==> src/rtl/instr_fetch_unit.sv <==
// Instruction fetch stage feeding IDecoder.
// Holds the PC, issues one instruction-memory read per instruction, latches the
// returned word into the instruction register and computes the next PC.
// Only one instruction is in flight at a time, so an instruction takes at
// least three cycles: FETCH, WAIT (with rvalid) and EXEC.
//
// state | meaning
// ------+--------------------------------------------------------------
// IDLE  | out of reset, nothing requested yet
// FETCH | imem_req pulses for this single cycle, address = pc
// WAIT  | request outstanding, waiting (unbounded) for imem_rvalid
// EXEC  | IR valid for IDecoder; stall holds here, otherwise pc advances
module instr_fetch_unit #(
    parameter logic [31:0] RESET_PC = 32'h0000_0000,
    parameter int          CNT_W    = 32
) (
    input  logic             clk,
    input  logic             rst_n,
    output logic             imem_req,
    output logic [31:0]      imem_addr,
    input  logic             imem_rvalid,
    input  logic [31:0]      imem_rdata,
    output logic [31:0]      instruction,
    output logic             instr_valid,
    output logic [31:0]      pc,
    output logic [31:0]      pc_plus4,
    input  logic             stall,
    input  logic [1:0]       pc_mux_sel,
    input  logic             branch_cond,
    input  logic [31:0]      jr_addr,
    output logic [CNT_W-1:0] retired_cnt
);

    typedef enum logic [1:0] {
        ST_IDLE  = 2'd0,
        ST_FETCH = 2'd1,
        ST_WAIT  = 2'd2,
        ST_EXEC  = 2'd3
    } state_t;

    localparam logic [1:0] SEL_SEQ    = 2'b00;
    localparam logic [1:0] SEL_BRANCH = 2'b01;
    localparam logic [1:0] SEL_JUMP   = 2'b10;
    localparam logic [1:0] SEL_JR     = 2'b11;

    state_t      state_q;
    state_t      state_d;
    logic [31:0] pc_q;
    logic [31:0] ir_q;
    logic [31:0] p4;
    logic [31:0] branch_off;
    logic [31:0] next_pc;
    logic        ir_load;
    logic        pc_advance;

    // Sequential address and the sign-extended, word-scaled branch offset.
    assign p4         = pc_q + 32'd4;
    assign branch_off = {{14{ir_q[15]}}, ir_q[15:0], 2'b00};

    // Next-PC selection; only consumed in the EXEC cycle that retires.
    always_comb begin
        next_pc = p4;
        case (pc_mux_sel)
            SEL_SEQ:    next_pc = p4;
            SEL_BRANCH: next_pc = branch_cond ? (p4 + branch_off) : p4;
            SEL_JUMP:   next_pc = {p4[31:28], ir_q[25:0], 2'b00};
            SEL_JR:     next_pc = jr_addr & 32'hFFFF_FFFC;
            default:    next_pc = p4;
        endcase
    end

    // State register.
    always_ff @(posedge clk or negedge rst_n) begin
        if (!rst_n) begin
            state_q <= ST_IDLE;
        end else begin
            state_q <= state_d;
        end
    end

    // Next-state logic plus the load/advance strobes for the datapath.
    // rvalid is only honoured in WAIT so stale or late data never lands in IR.
    always_comb begin
        state_d    = state_q;
        ir_load    = 1'b0;
        pc_advance = 1'b0;
        case (state_q)
            ST_IDLE: begin
                state_d = ST_FETCH;
            end
            ST_FETCH: begin
                state_d = ST_WAIT;
            end
            ST_WAIT: begin
                if (imem_rvalid) begin
                    ir_load = 1'b1;
                    state_d = ST_EXEC;
                end
            end
            ST_EXEC: begin
                if (!stall) begin
                    pc_advance = 1'b1;
                    state_d    = ST_FETCH;
                end
            end
            default: begin
                state_d = ST_IDLE;
            end
        endcase
    end

    // PC register: advances only when an instruction retires.
    always_ff @(posedge clk or negedge rst_n) begin
        if (!rst_n) begin
            pc_q <= RESET_PC;
        end else if (pc_advance) begin
            pc_q <= next_pc;
        end
    end

    // Instruction register: resets to NOP, otherwise holds until the next read.
    always_ff @(posedge clk or negedge rst_n) begin
        if (!rst_n) begin
            ir_q <= 32'h0000_0000;
        end else if (ir_load) begin
            ir_q <= imem_rdata;
        end
    end

    // Retired-instruction counter, free to wrap.
    always_ff @(posedge clk or negedge rst_n) begin
        if (!rst_n) begin
            retired_cnt <= '0;
        end else if (pc_advance) begin
            retired_cnt <= retired_cnt + CNT_W'(1);
        end
    end

    // The request address is simply pc, so it stays put from FETCH through WAIT.
    assign imem_req    = (state_q == ST_FETCH);
    assign imem_addr   = pc_q;
    assign instr_valid = (state_q == ST_EXEC);
    assign instruction = ir_q;
    assign pc          = pc_q;
    assign pc_plus4    = p4;

endmodule

==> config.mk <==
export PLATFORM = asap7
export DESIGN_NAME = instr_fetch_unit
export DESIGN_NICKNAME = d
export VERILOG_FILES = /design/src/rtl/instr_fetch_unit.sv
export SDC_FILE = /design/constraint.sdc
export NUM_CORES = 1
export LEC_CHECK = 0
export BUFFER_PORTS_ARGS = -buffer_cell BUFx2_ASAP7_75t_R
export CAP_MARGIN = 20
export CORE_MARGIN = 2.5
export CORE_UTILIZATION = 35
export CORNER = WC
export CTS_CLUSTER_SIZE = 28
export DETAILED_ROUTE_END_ITERATION = 8
export PLACE_DENSITY = 0.58
export SLEW_MARGIN = 20
export SYNTH_ARGS = -nofsm -noshare
export SYNTH_HDL_FRONTEND = slang
export SYNTH_SLANG_ARGS = --single-unit
==> constraint.sdc <==
# times in ps, capacitances in fF
create_clock -name clk -period 1100 [get_ports clk]
set_input_delay 55 -clock clk [delete_from_list [all_inputs] [get_ports clk]]
set_output_delay 55 -clock clk [all_outputs]
set_load 3 [all_outputs]
==> results.txt, run 1 <==
- Status: completed
- Number of different library cells in the post-synthesis netlist: 39
- In this run the static leakage power is 1430 nW.
* Biggest fanout along the worst timing path: 5
* Setup slack after layout: 140 ps
* Portion of total power attributed to the clock network: 5.8%
- Total number of vias: 11,300
* Final wirelength: 4.21 mm
- For this run, the number of Yosys warnings is 1.
* Largest area contributor in the synthesized netlist: DFFASRHQNx1_ASAP7_75t_R
* Sequential share of power: 20.6%
- Final clock period utilization by the worst path: 87.2%
- In this run the vertical extent of the chip is 24.1 um.
* Core Util, Final: 42.9%
* Number of antenna repair diodes: 0
- Worst slack, placed: 149 ps
- The synthesized netlist occupies a cell area of 128 um2.
* RSZ-0062 raised after global routing: false
- Post-route clock skew: 8.57 ps
- Number of rows created at floorplan: 70
- Worst min-delay path startpoint: imem_rvalid
* Accumulated negative setup slack: 0 ps
* Sinks on the clock net: 96
* Syn avg cell area: 0.123 um2
- Post-synthesis sequential area ratio: 28.4%
- The worst setup path is launched from a flip-flop.
- The pre-antenna-repair detailed-routing pass consisted of 5 iterations.
- DRC violation total after the first TritonRoute iteration: 255
* Number of stages on the worst hold path: 3
- Static timing analysis puts the maximum clock frequency at 1040 MHz.
* Reg2reg end: retired_cnt[31]
- RR Startpoint: state_q[0]
- Net count reported at finish: 1,436
* Maximum level of the CTS H-tree: 3
- Core region area: 360 um2
- Largest net degree at the start of global routing: 65
- In this run the register-to-register setup slack is 140 ps.
* Cell repeated most along the worst path: OR3x1_ASAP7_75t_R
* Clock tree from TritonCTS: done
- The number of global-route vias before repair is 10,200.
- Resized Gates After CTS: 0
- Most used standard cell by instance count after synthesis: INVx1_ASAP7_75t_R
- After synthesis, the most frequently instantiated cells are 135 x INVx1_ASAP7_75t_R, 97 x AO21x1_ASAP7_75t_R, 96 x BUFx2_ASAP7_75t_R, 96 x DFFASRHQNx1_ASAP7_75t_R, 66 x XNOR2x2_ASAP7_75t_R.
* Number of buffer cells added on primary ports: 224
* Total CTS buffers: 9
- Die Outline Area: 582 um2
- Count of state elements after synthesis: 96
- Maximum single-stage delay on the critical path: 124 ps
- Initial core utilization: 35.5%
- The internal power of the cells totals 0.000442 W.
* Reg clk slew, reported paths: 51 ps
* Switching share of power: 48.6%
- Startpoint-to-endpoint class of the critical path: flip-flop to flip-flop
- Measured along the x axis, the die boundary spans 24.1 um.
- The analysis attributes to net switching a power of 0.000419 W.
- Final worst path period need: 960 ps
- Clock tree buffer depth: 2
- VDD IR max: 1.31 mV
- Final slew viol count: 0
- Setup violations remaining at the end of the flow were counted as 0.
* Worst Path Arrival: 1038 ps
* Yosys top cell area share: 28.4%
- Clock Latency Late Sink: 106 ps
* First-pass GRT wire length: 6.11 mm
- The detail route stage leaves a number of antenna-violating nets equal to 0.
* Aggregate global-route resource usage: 8.41%
- The area growth from synthesis to layout is 20.5%.
- Of the cells placed in the final design, the portion with a size suffix greater than 1 is 42.7%.
- Required @ worst endpoint: 1178 ps
* Biggest area contributors in the synthesized netlist: DFFASRHQNx1_ASAP7_75t_R 28%, XNOR2x2_ASAP7_75t_R 8.3%, AO21x1_ASAP7_75t_R 6.6%
- The signal on the critical path passes through OR3x1, OR4x1, OR5x1, OR3x1, OR5x1, OR3x1, OR5x1, OR4x1, OR3x1, OR3x1, XNOR2x2.
- In this run, the combinational gates consume 73.6% of the power.
- After layout, the design draws a total of 0.000862 W.
* FILL cells: 1,996
- Most common flop cell mapped by yosys: DFFASRHQNx1_ASAP7_75t_R
- Detailed placement finished with a half-perimeter wire length of 3.21 mm.
* Final hold violation count: 0
- The tool flagged a number of max-cap violations equal to 0.
* Share of async-settable or async-resettable flops after synthesis: 100%
- The slowest stage of the critical path is the DFFASRHQNx1_ASAP7_75t_R cell.
- Power per cell area: 5590 nW/um2
- Congestion Overflow GR: 0
- Type of the tightest min-delay check: primary input to flip-flop
* Gate count of the mapped netlist: 1,039
* Ratio of routed vias to standard cells: 7.47
- The number of buffers and inverters on the critical path is 0.
- The tree is rooted in a BUFx4_ASAP7_75t_R.
* Crit path capture type: flip-flop
- Tightest slew margin relative to the limit: 27.3%
- The kind of cell with the highest combined delay along the critical path is simple AND/OR/NAND/NOR gates.
* I/O Pins: 233
- Detail-routed net length per standard cell: 2.79 um
- Slew at the pin closest to its max-slew limit: 233 ps
- Capture endpoint of the worst hold path: state_q[0]
- For the worst flop-to-flop path, the logic depth is 11.
* Routability congestion estimate from global placement: 0.560
- In the routed design, unresolved DRC markers number 0.
-- layout by cell type, fill, tap and decap left out, types with 20 or more instances in the layout --
master                   Yosys  final
INVx1_ASAP7_75t_R          135    135
NOR2x1_ASAP7_75t_R          52     52
OR4x1_ASAP7_75t_R           38     38
AND2x2_ASAP7_75t_R          61     61
XNOR2x2_ASAP7_75t_R         66     66
OA211x2_ASAP7_75t_R         20     20
AO221x1_ASAP7_75t_R         21     21
BUFx2_ASAP7_75t_R           96    305
TIEHIx1_ASAP7_75t_R          1     96
OR2x2_ASAP7_75t_R           26     26
AND3x1_ASAP7_75t_R          26     26
OR3x1_ASAP7_75t_R           54     54
OA21x2_ASAP7_75t_R          51     51
AOI21x1_ASAP7_75t_R         21     21
NAND2x1_ASAP7_75t_R         37     37
OAI21x1_ASAP7_75t_R         27     27
AO21x1_ASAP7_75t_R          97     97
DFFASRHQNx1_ASAP7_75t_R     96     96
-- state kept, by name, summed over array words and instances, names as in the netlist --
signal,count
instruction,32
retired_cnt,32
state_q,2
imem_addr,30
-- metrics by stage --
step	hold WS (ps)	area [um2]	std cells
floorplan	26.8	132	1139
global placement	91.3	147	1418
detailed placement	91.7	147	1418
CTS	1.14	154	1508
global route	1.16	154	1508
finish	10.1	154	1508
-- power by group through the flow --
stage / Sequential (W) / Clock, W / Combinational [W]
finish: 0.000178 / 0.0000502 / 0.000634
global route: 0.000181 / 0.0000538 / 0.000665
CTS: 0.000177 / 0.0000517 / 0.000638
detailed placement: 0.000180 / 0 / 0.000632
global placement: 0.000179 / 0 / 0.000631
floorplan: 0.000159 / 0 / 0.000531
-- cell type report --
type	count	area, um2	share of cell area (%)
inverter	135	5.90	3.82
sequential	96	36.4	23.6
multi-input combinational	710	78.7	51.0
clock buffer	10	0.991	0.642
tap	140	4.08	2.64
clock inverter	6	1.17	0.755
tie	102	4.46	2.89
timing repair buffer	309	22.7	14.7
-- worst register-to-register path: stages, from the launching register on --
cell	delay (ps)
DFFASRHQNx1_ASAP7_75t_R	124
OR3x1_ASAP7_75t_R	61
OR4x1_ASAP7_75t_R	80
OR5x1_ASAP7_75t_R	93
OR3x1_ASAP7_75t_R	70
OR5x1_ASAP7_75t_R	93
OR3x1_ASAP7_75t_R	70
OR5x1_ASAP7_75t_R	97
OR4x1_ASAP7_75t_R	79
OR3x1_ASAP7_75t_R	65
OR3x1_ASAP7_75t_R	55
XNOR2x2_ASAP7_75t_R	46
-- layer usage --
layer  up-vias  share of wire (%)  routed length [um]  GRT usage [%]
M7           -                  0                   0              0
M6           0                  0                   0              0
M5           0                5.2                 221           3.03
M4         170                 12                 525           4.08
M3         744                 47                1960           16.5
M2        6225                 36                1510           17.5
M1        4122                  -                   -              -
-- repair_timing --
| item | 4_1_cts | 5_1_grt |
|---|---|---|
| endpoints found under the hold margin | 81 | 0 |
| setup buffers | 0 | 0 |
| hold buffers | 74 | 0 |
-- how the worst max path moves through the flow --
| stage | cells past startpoint | from | to | slack [ps] |
|---|---|---|---|---|
| 3_5_place_dp | 11 | state_q[1] | retired_cnt[31] | 149 |
| 6_report | 11 | state_q[0] | retired_cnt[31] | 140 |
| 4_1_cts | 11 | state_q[1] | retired_cnt[31] | 137 |
| 2_1_floorplan | 12 | state_q[0] | retired_cnt[31] | 148 |
| 5_1_grt | 11 | state_q[0] | retired_cnt[31] | 113 |
| 3_3_place_gp | 11 | state_q[0] | retired_cnt[31] | 155 |
-- logic make-up after synthesis --
group / Yosys count / share of synthesized area (%)
AND/OR/NAND/NOR: 340 / 25.0
flip-flops: 96 / 28.4
buffers and inverters: 231 / 10.1
XOR/XNOR: 70 / 8.77
AO/OA/AOI/OAI: 293 / 26.8
other: 2 / 0.0683
adder cells (fa/ha/maj): 7 / 0.831
(Power assumes the default switching activity.)
==> run 2, diff against run 1 <==
--- a/config.mk
+++ b/config.mk
@@ -7,7 +7,6 @@
 export LEC_CHECK = 0
 export BUFFER_PORTS_ARGS = -buffer_cell BUFx2_ASAP7_75t_R
 export CAP_MARGIN = 20
-export CORE_MARGIN = 2.5
 export CORE_UTILIZATION = 35
 export CORNER = WC
 export CTS_CLUSTER_SIZE = 28
==> constraint.sdc (replaced) <==
# times in ps, capacitances in fF
create_clock -name clk -period 1070 [get_ports clk]
set_input_delay 53.5 -clock clk [delete_from_list [all_inputs] [get_ports clk]]
set_output_delay 53.5 -clock clk [all_outputs]
set_load 3 [all_outputs]
==> run 2 against run 1 <==
Sequential cell count unchanged; setup slack got worse by 28 ps; sequential power about the same; register-to-register slack got worse by 28 ps; routed wire length decreased by 9.0%; sequential share of layout area decreased by 0.21 points; power increased by 2.7%; largest power group unchanged.
==> results.txt, run 2 (synthesized netlist as in run 1, its figures left out) <==
- In this run the most critical hold path is launched from jr_addr[2].
* Worst Path Arrival: 1036 ps (about the same)
* FILL cells: 1,988 (-0.40%)
- Core Util, Final: 43.2% (+0.38 points)
- The number of max-cap violations is 0 (unchanged).
- The setup clock skew after layout came to 9.40 ps (+0.827 ps).
- The maximum buffer depth of the clock tree came to 2 (unchanged).
* Net count reported at finish: 1,443 (+0.49%)
- Vias in the first global route: 10,100 (-0.81%)
- The effective utilization at floorplan came to 35.5% (unchanged).
- Die Outline Area: 446 um2 (-23%)
* Layout area overhead: 21.6%
* Slew at the pin closest to its max-slew limit: 234 ps (+1.78 ps)
* Ratio of routed vias to standard cells: 7.44 (-0.41%)
- Core region area: 360 um2 (unchanged)
* Critical path's slowest cell: DFFASRHQNx1_ASAP7_75t_R
* Worst slack, placed: 120 ps (-28.3 ps)
- For hold timing, the worst endpoint is imem_addr[2].
- Startpoint types: flip-flop
* Number of antenna repair diodes: 0 (unchanged)
- Number of buffer cells added on primary ports: 224 (unchanged)
- Setup slack after layout: 112 ps (-28.2 ps)
- The worst register-to-register path ends at retired_cnt[31].
- Cells on worst reg2reg path: 11 (unchanged)
- The die boundary height is 21.1 um (-12%).
- Biggest fanout along the worst timing path: 5 (unchanged)
* Leakage power summed over all cells: 1460 nW (+1.8%)
- CP Cell Sequence: OR3x1, OR4x1, OR5x1, OR3x1, OR5x1, OR3x1, OR5x1, OR4x1, OR3x1, OR3x1, XNOR2x2
- The row count was 70 (unchanged).
* Maximum single-stage delay on the critical path: 123 ps (about the same)
- The M2 routed wirelength after detailed routing is 1.49 mm (-1.3%).
- The layout cell share with drive strength beyond 1 is 43.0% (+0.29 points).
* Final worst path period need: 958 ps (-1.76 ps)
- TritonCTS built the clock tree.
* Final clock period utilization by the worst path: 89.5% (+2.3 points)
- Routability congestion estimate from global placement: 0.571 (+2.0%)
- The buffers inserted during post-CTS setup optimization came to 0 (unchanged).
- Final hold violation count: 0 (unchanged)
- Hold slack final: 10.3 ps (+0.286 ps)
- Fmax achieved: 1040 MHz (+0.18%)
- Startpoint-to-endpoint class of the critical path: flip-flop to flip-flop
- The startpoint identified for the worst register-to-register timing path is state_q[1].
- Reg clk slew, reported paths: 52 ps (about the same)
- Final count of negative-setup-slack endpoints: 0 (unchanged)
- Flop2flop setup slack: 112 ps (-28 ps)
* Power per cell area: 5690 nW/um2 (+1.9%)
- The worst vdd rail ir drop was 1.63 mV (+24%).
- Crit path capture type: flip-flop
* Tightest slew margin relative to the limit: 26.8% (-0.55 points)
- Status: completed
- Sinks on the clock net: 96 (unchanged)
* Aggregate global-route resource usage: 10.1% (+1.7 points)
- The starting DRC count in detailed routing is 248 (-2.7%).
* Total number of vias: 11,300 (+0.053%)
- Total area of multi-input combinational cells: 78.7 um2 (unchanged)
* Most common cell after layout, fill and taps aside: BUFx2_ASAP7_75t_R
- Detail-routed net length per standard cell: 2.53 um (-9.5%)
- Cell repeated most along the worst path: OR3x1_ASAP7_75t_R
* Die width: 21.1 um (-12%)
- Total CTS buffers: 9 (unchanged)
* Required @ worst endpoint: 1148 ps (-29 ps)
* Congestion Overflow GR: 0 (unchanged)
- Leading cell types in the layout, fill and taps excluded: 309 x BUFx2_ASAP7_75t_R, 135 x INVx1_ASAP7_75t_R, 97 x AO21x1_ASAP7_75t_R
* Maximum level of the CTS H-tree: 3 (unchanged)
- Type of the tightest min-delay check: primary input to flip-flop
- The sequential cell area is 36.4 um2 (unchanged).
* First-pass GRT wire length: 5.70 mm (-6.7%)
- The number of buffers inserted by hold repair at cts came to 74 (unchanged).
* Post-route ant nets: 0 (unchanged)
- Filler-free cell count of the finished design: 1,515 (+0.46%)
* RSZ-0062 raised after global routing: false
- The number of stages on the worst hold path is 4 (+1).
- Final slew viol count: 0 (unchanged)
* Estimated wirelength of the detail-placed design: 2.88 mm (-10%)
* Largest net degree at the start of global routing: 60 (-7.7%)
* I/O Pins: 233 (unchanged)
- The total wirelength of the detailed-routed design was 3.83 mm (-9.0%).
* Remaining design rule violation count: 0 (unchanged)
* M3 routed WL: 1.81 mm (-7.8%)
- The total negative setup slack was 0 ps (unchanged).
- The cell count after placement was 1,421 (+0.21%).
* Clock Latency Late Sink: 107 ps (about the same)
- The M4 wirelength from detailed routing is 396 um (-25%).
- The iteration count of the initial detailed-routing pass was 4 (-1).
* Cell chosen for the clock root: BUFx4_ASAP7_75t_R
[run 2: changes by cell type in the layout (fill, tap and decap cells not counted)]
cell,previous run,this run
BUFx2_ASAP7_75t_R,305,309
BUFx6f_ASAP7_75t_R,0,1
BUFx10_ASAP7_75t_R,0,3
INVx5_ASAP7_75t_R,0,1
CKINVDCx8_ASAP7_75t_R,0,1
INVx6_ASAP7_75t_R,2,0
CKINVDCx5p33_ASAP7_75t_R,0,1
BUFx5_ASAP7_75t_R,3,2
INVx4_ASAP7_75t_R,1,0
[run 2: how the worst max path moves through the flow]
stage,endpoint,start
floorplan,retired_cnt[31],state_q[0]
global placement,retired_cnt[31],state_q[1]
detailed placement,retired_cnt[31],state_q[0]
CTS,retired_cnt[31],state_q[0]
global route,retired_cnt[31],state_q[1]
finish,retired_cnt[31],state_q[1]
[run 2: layer usage]
| metal | GRT usage (%) | vias up | share of wire (%) |
|---|---|---|---|
| M7 | 0 | - | 0 |
| M6 | 0 | 0 | 0 |
| M5 | 2.99 | 0 | 3.7 |
| M4 | 3.13 | 164 | 10 |
| M3 | 20.1 | 778 | 47 |
| M2 | 23.3 | 6189 | 39 |
| M1 | - | 4136 | - |
[run 2: where the power goes]
part	leakage (nW)	switching (W)	internal, W
logic	1190	0.000338	0.000310
clock network	33.1	0.0000360	0.0000192
registers	238	0.0000518	0.000129
[run 2: critical path, delay by kind of cell (launching register included)]
| family | cells | cell delay [ps] |
|---|---|---|
| simple gates | 10 | 759 |
| flops | 1 | 123 |
| xor+xnor | 1 | 45 |
[run 2: through the flow]
step	instance area [um2]	power [W]
floorplan	132	0.000709
global placement	147	0.000825
detailed placement	147	0.000827
CTS	155	0.000887
global route	156	0.000923
finish	156	0.000886
[run 2: layout make-up]
| type | instances | share of cell area [%] |
|---|---|---|
| Clock buffer | 10 | 0.721 |
| Clock inverter | 6 | 1.02 |
| Inverter | 135 | 3.79 |
| Multi-Input combinational cell | 710 | 50.5 |
| Sequential cell | 96 | 23.4 |
| Tap cell | 140 | 2.62 |
| Tie cell | 102 | 2.86 |
| Timing Repair Buffer | 316 | 15.1 |
==> run 3, diff against run 2 <==
==> constraint.sdc (replaced) <==
# times in ps, capacitances in fF
create_clock -name clk -period 1070 [get_ports clk]
set_input_delay 107 -clock clk [delete_from_list [all_inputs] [get_ports clk]]
set_output_delay 107 -clock clk [all_outputs]
set_load 3 [all_outputs]
==> run 3 against run 2 <==
Sequential cell count did not move; first-iteration DRC count fell by 4.0%; routed wire length decreased by 0.42%; fmax shrank 2.3%; sequential power hardly changed; largest cell class unchanged.
==> results.txt, run 3 (synthesized netlist as in run 1, its figures left out) <==
- The effective utilization at floorplan was 35.5% (unchanged).
- The number of vias per cell came to 7.67 (+3.2%).
* Area of all placed cells without fillers: 149 um2 (-4.0%)
- The maximum buffer depth of the clock tree is 2 (unchanged).
- The number of routed nets with antenna violations is 0 (unchanged).
* Power per cell area: 5900 nW/um2 (+3.8%)
* Tightest slew margin relative to the limit: 27.1% (+0.33 points)
* Reg2reg end: retired_cnt[31]
* Required @ worst endpoint: 1149 ps (about the same)
- Flop2flop setup slack: 90 ps (-22 ps)
- Net count reported at finish: 1,364 (-5.5%)
* VDD IR max: 1.51 mV (-7.5%)
- The worst-case reg-to-reg path depth was 11 (unchanged).
- Resized Gates After CTS: 0
- The overall fraction of global-route tracks in use was 10.1% (-0.055 points).
* Total CTS buffers: 9 (unchanged)
- Number of rows created at floorplan: 70 (unchanged)
- The global-route wire length before repair was 5.62 mm (-1.5%).
* Leading cell types in the layout, fill and taps excluded: 232 x BUFx2_ASAP7_75t_R, 135 x INVx1_ASAP7_75t_R, 97 x AO21x1_ASAP7_75t_R
* Core region area: 360 um2 (unchanged)
* Status: completed
- The library cell used most frequently in the layout, excluding fill and tap cells, is BUFx2_ASAP7_75t_R.
- Setup repair after global routing left no endpoint under its margin.
* Estimated wirelength of the detail-placed design: 2.89 mm (+0.17%)
- Number of buffer cells added on primary ports: 224 (unchanged)
- STA classifies the critical path endpoint as a flip-flop.
- Critical path startpoint: state_q[1]
* RR Startpoint: state_q[1]
- The buffers inserted during post-CTS setup optimization was 0 (unchanged).
- The last weighted congestion value of the routability-driven placer is 0.570 (-0.16%).
- The tightest min-delay check is of the primary input to async pin type.
* Fmax achieved: 1020 MHz (-2.3%)
* Die width: 21.1 um (unchanged)
- Final count of negative-setup-slack endpoints: 0 (unchanged)
* DRT M2 WL: 1.47 mm (-1.3%)
- The setup clock skew after layout came to 13.0 ps (+3.62 ps).
- The detailed-route DRC error count was 0 (unchanged).
- Worst Path Arrival: 1059 ps (+23 ps)
* Clock tree from TritonCTS: done
- The cell area after placement was 147 um2 (about the same).
* Startpoint types: flip-flop
- Largest net degree at the start of global routing: 66 (+10%)
- The amount of wire on M3 after detailed routing was 1.78 mm (-1.4%).
- Final wirelength: 3.82 mm (-0.42%)
- The area of the die is 446 um2 (unchanged).
- Reg clk slew, reported paths: 55 ps (+4 ps)
- Layout area overhead: 16.7%
- The total number of vias is 11,000 (-2.2%).
- Final worst path period need: 980 ps (+22.1 ps)
- Setup slack after layout: 89.9 ps (-22.1 ps)
- The layout cell share with drive strength beyond 1 is 39.5% (-3.5 points).
- Final hold violation count: 0 (unchanged)
- Detail-routed net length per standard cell: 2.66 um (+5.1%)
* Final clock period utilization by the worst path: 91.6% (+2.1 points)
- The standby leakage power came to 1370 nW (-6.1%).
* M4 routed WL: 436 um (+10%)
- The number of clock sinks seen by CTS was 96 (unchanged).
- Slew at the pin closest to its max-slew limit: 233 ps (-1.04 ps)
- The pre-CTS setup slack is 88.2 ps (-32.1 ps).
- The critical-path maximum fanout is 5 (unchanged).
* Number of buffers inserted by hold repair at cts: 0 (-100%)
- FILL cells: 1,905 (-4.2%)
- Clock Latency Late Sink: 109 ps (+3 ps)
- Total area of multi-input combinational cells: 78.7 um2 (unchanged)
- Number of antenna repair diodes: 0 (unchanged)
- Accumulated negative setup slack: 0 ps (unchanged)
- The number of max-cap violations is 0 (unchanged).
- Detailed Routing Iterations Pass 1: 4 (unchanged)
- Startpoint-to-endpoint class of the critical path: flip-flop to flip-flop
- Vias in the first global route: 9,751 (-3.6%)
- The die boundary height came to 21.1 um (unchanged).
- The cell sitting at the root of the clock tree is a BUFx4_ASAP7_75t_R.
- The max-slew violation count was 0 (unchanged).
- The starting DRC count in detailed routing was 238 (-4.0%).
- I/O Pins: 233 (unchanged)
- Post-layout power: 0.000882 W (-0.44%)
- Congestion Overflow GR: 0 (unchanged)
- Following the worst setup path forward leads to its endpoint at retired_cnt[31].
- Sequential cell area: 36.4 um2 (unchanged)
- The total number of H-tree levels came to 3 (unchanged).
[run 3: cell count changes in the layout (fill, tap and decap cells not counted), sizes merged]
| cell | delta |
|---|---|
| INV | +1 |
| CKINVDC | -1 |
| BUF | -79 |
[run 3: worst max-delay path, stage by stage (launching register included)]
cell and delay, ps:
DFFASRHQNx1_ASAP7_75t_R 125, OR3x1_ASAP7_75t_R 76, OR4x1_ASAP7_75t_R 83, OR5x1_ASAP7_75t_R 94
OR3x1_ASAP7_75t_R 69, OR5x1_ASAP7_75t_R 92, OR3x1_ASAP7_75t_R 70, OR5x1_ASAP7_75t_R 97
OR4x1_ASAP7_75t_R 77, OR3x1_ASAP7_75t_R 65, OR3x1_ASAP7_75t_R 55, XNOR2x2_ASAP7_75t_R 45
[run 3: worst min path at each step]
stage | end | cells after the start | slack (ps)
5_1_grt | imem_addr[14] | 1 | 6
2_1_floorplan | imem_addr[10] | 0 | 79
4_1_cts | imem_addr[14] | 1 | 11
3_3_place_gp | imem_addr[19] | 1 | 105
6_report | imem_addr[14] | 1 | 13
3_5_place_dp | imem_addr[24] | 1 | 105
[run 3: where the power goes]
part           internal, W  switching (W)  total [W]
Clock            0.0000192      0.0000363  0.0000555
Combinational     0.000306       0.000337   0.000645
Sequential        0.000129      0.0000523   0.000182
Total             0.000455       0.000426   0.000882
[run 3: layout make-up]
type                    instances  area share [%]
well taps                     140            2.73
inverters                     135            3.95
clock buffers                  10           0.751
repair buffers                237            11.7
clock inverters                 6           0.898
flip-flops and latches         96            24.4
multi-input cells             710            52.7
tie cells                     102            2.99
[run 3: stage by stage]
stage | util [%] | std cells | hold slack [ps]
floorplan | - | 1139 | 78.8
global placement | 40.8 | 1420 | 105
detailed placement | 40.8 | 1420 | 105
CTS | 41.5 | 1436 | 11.1
global route | 41.5 | 1436 | 6.41
finish | 41.5 | 1436 | 12.8
[run 3: layer usage]
metal	global-route usage, %	part of all wire (%)	vias up
M4	3.89	11	157
M7	0	0	-
M6	0	0	2
M3	19.5	47	718
M1	-	-	3978
M5	2.86	3.4	2
M2	23.1	38	6161
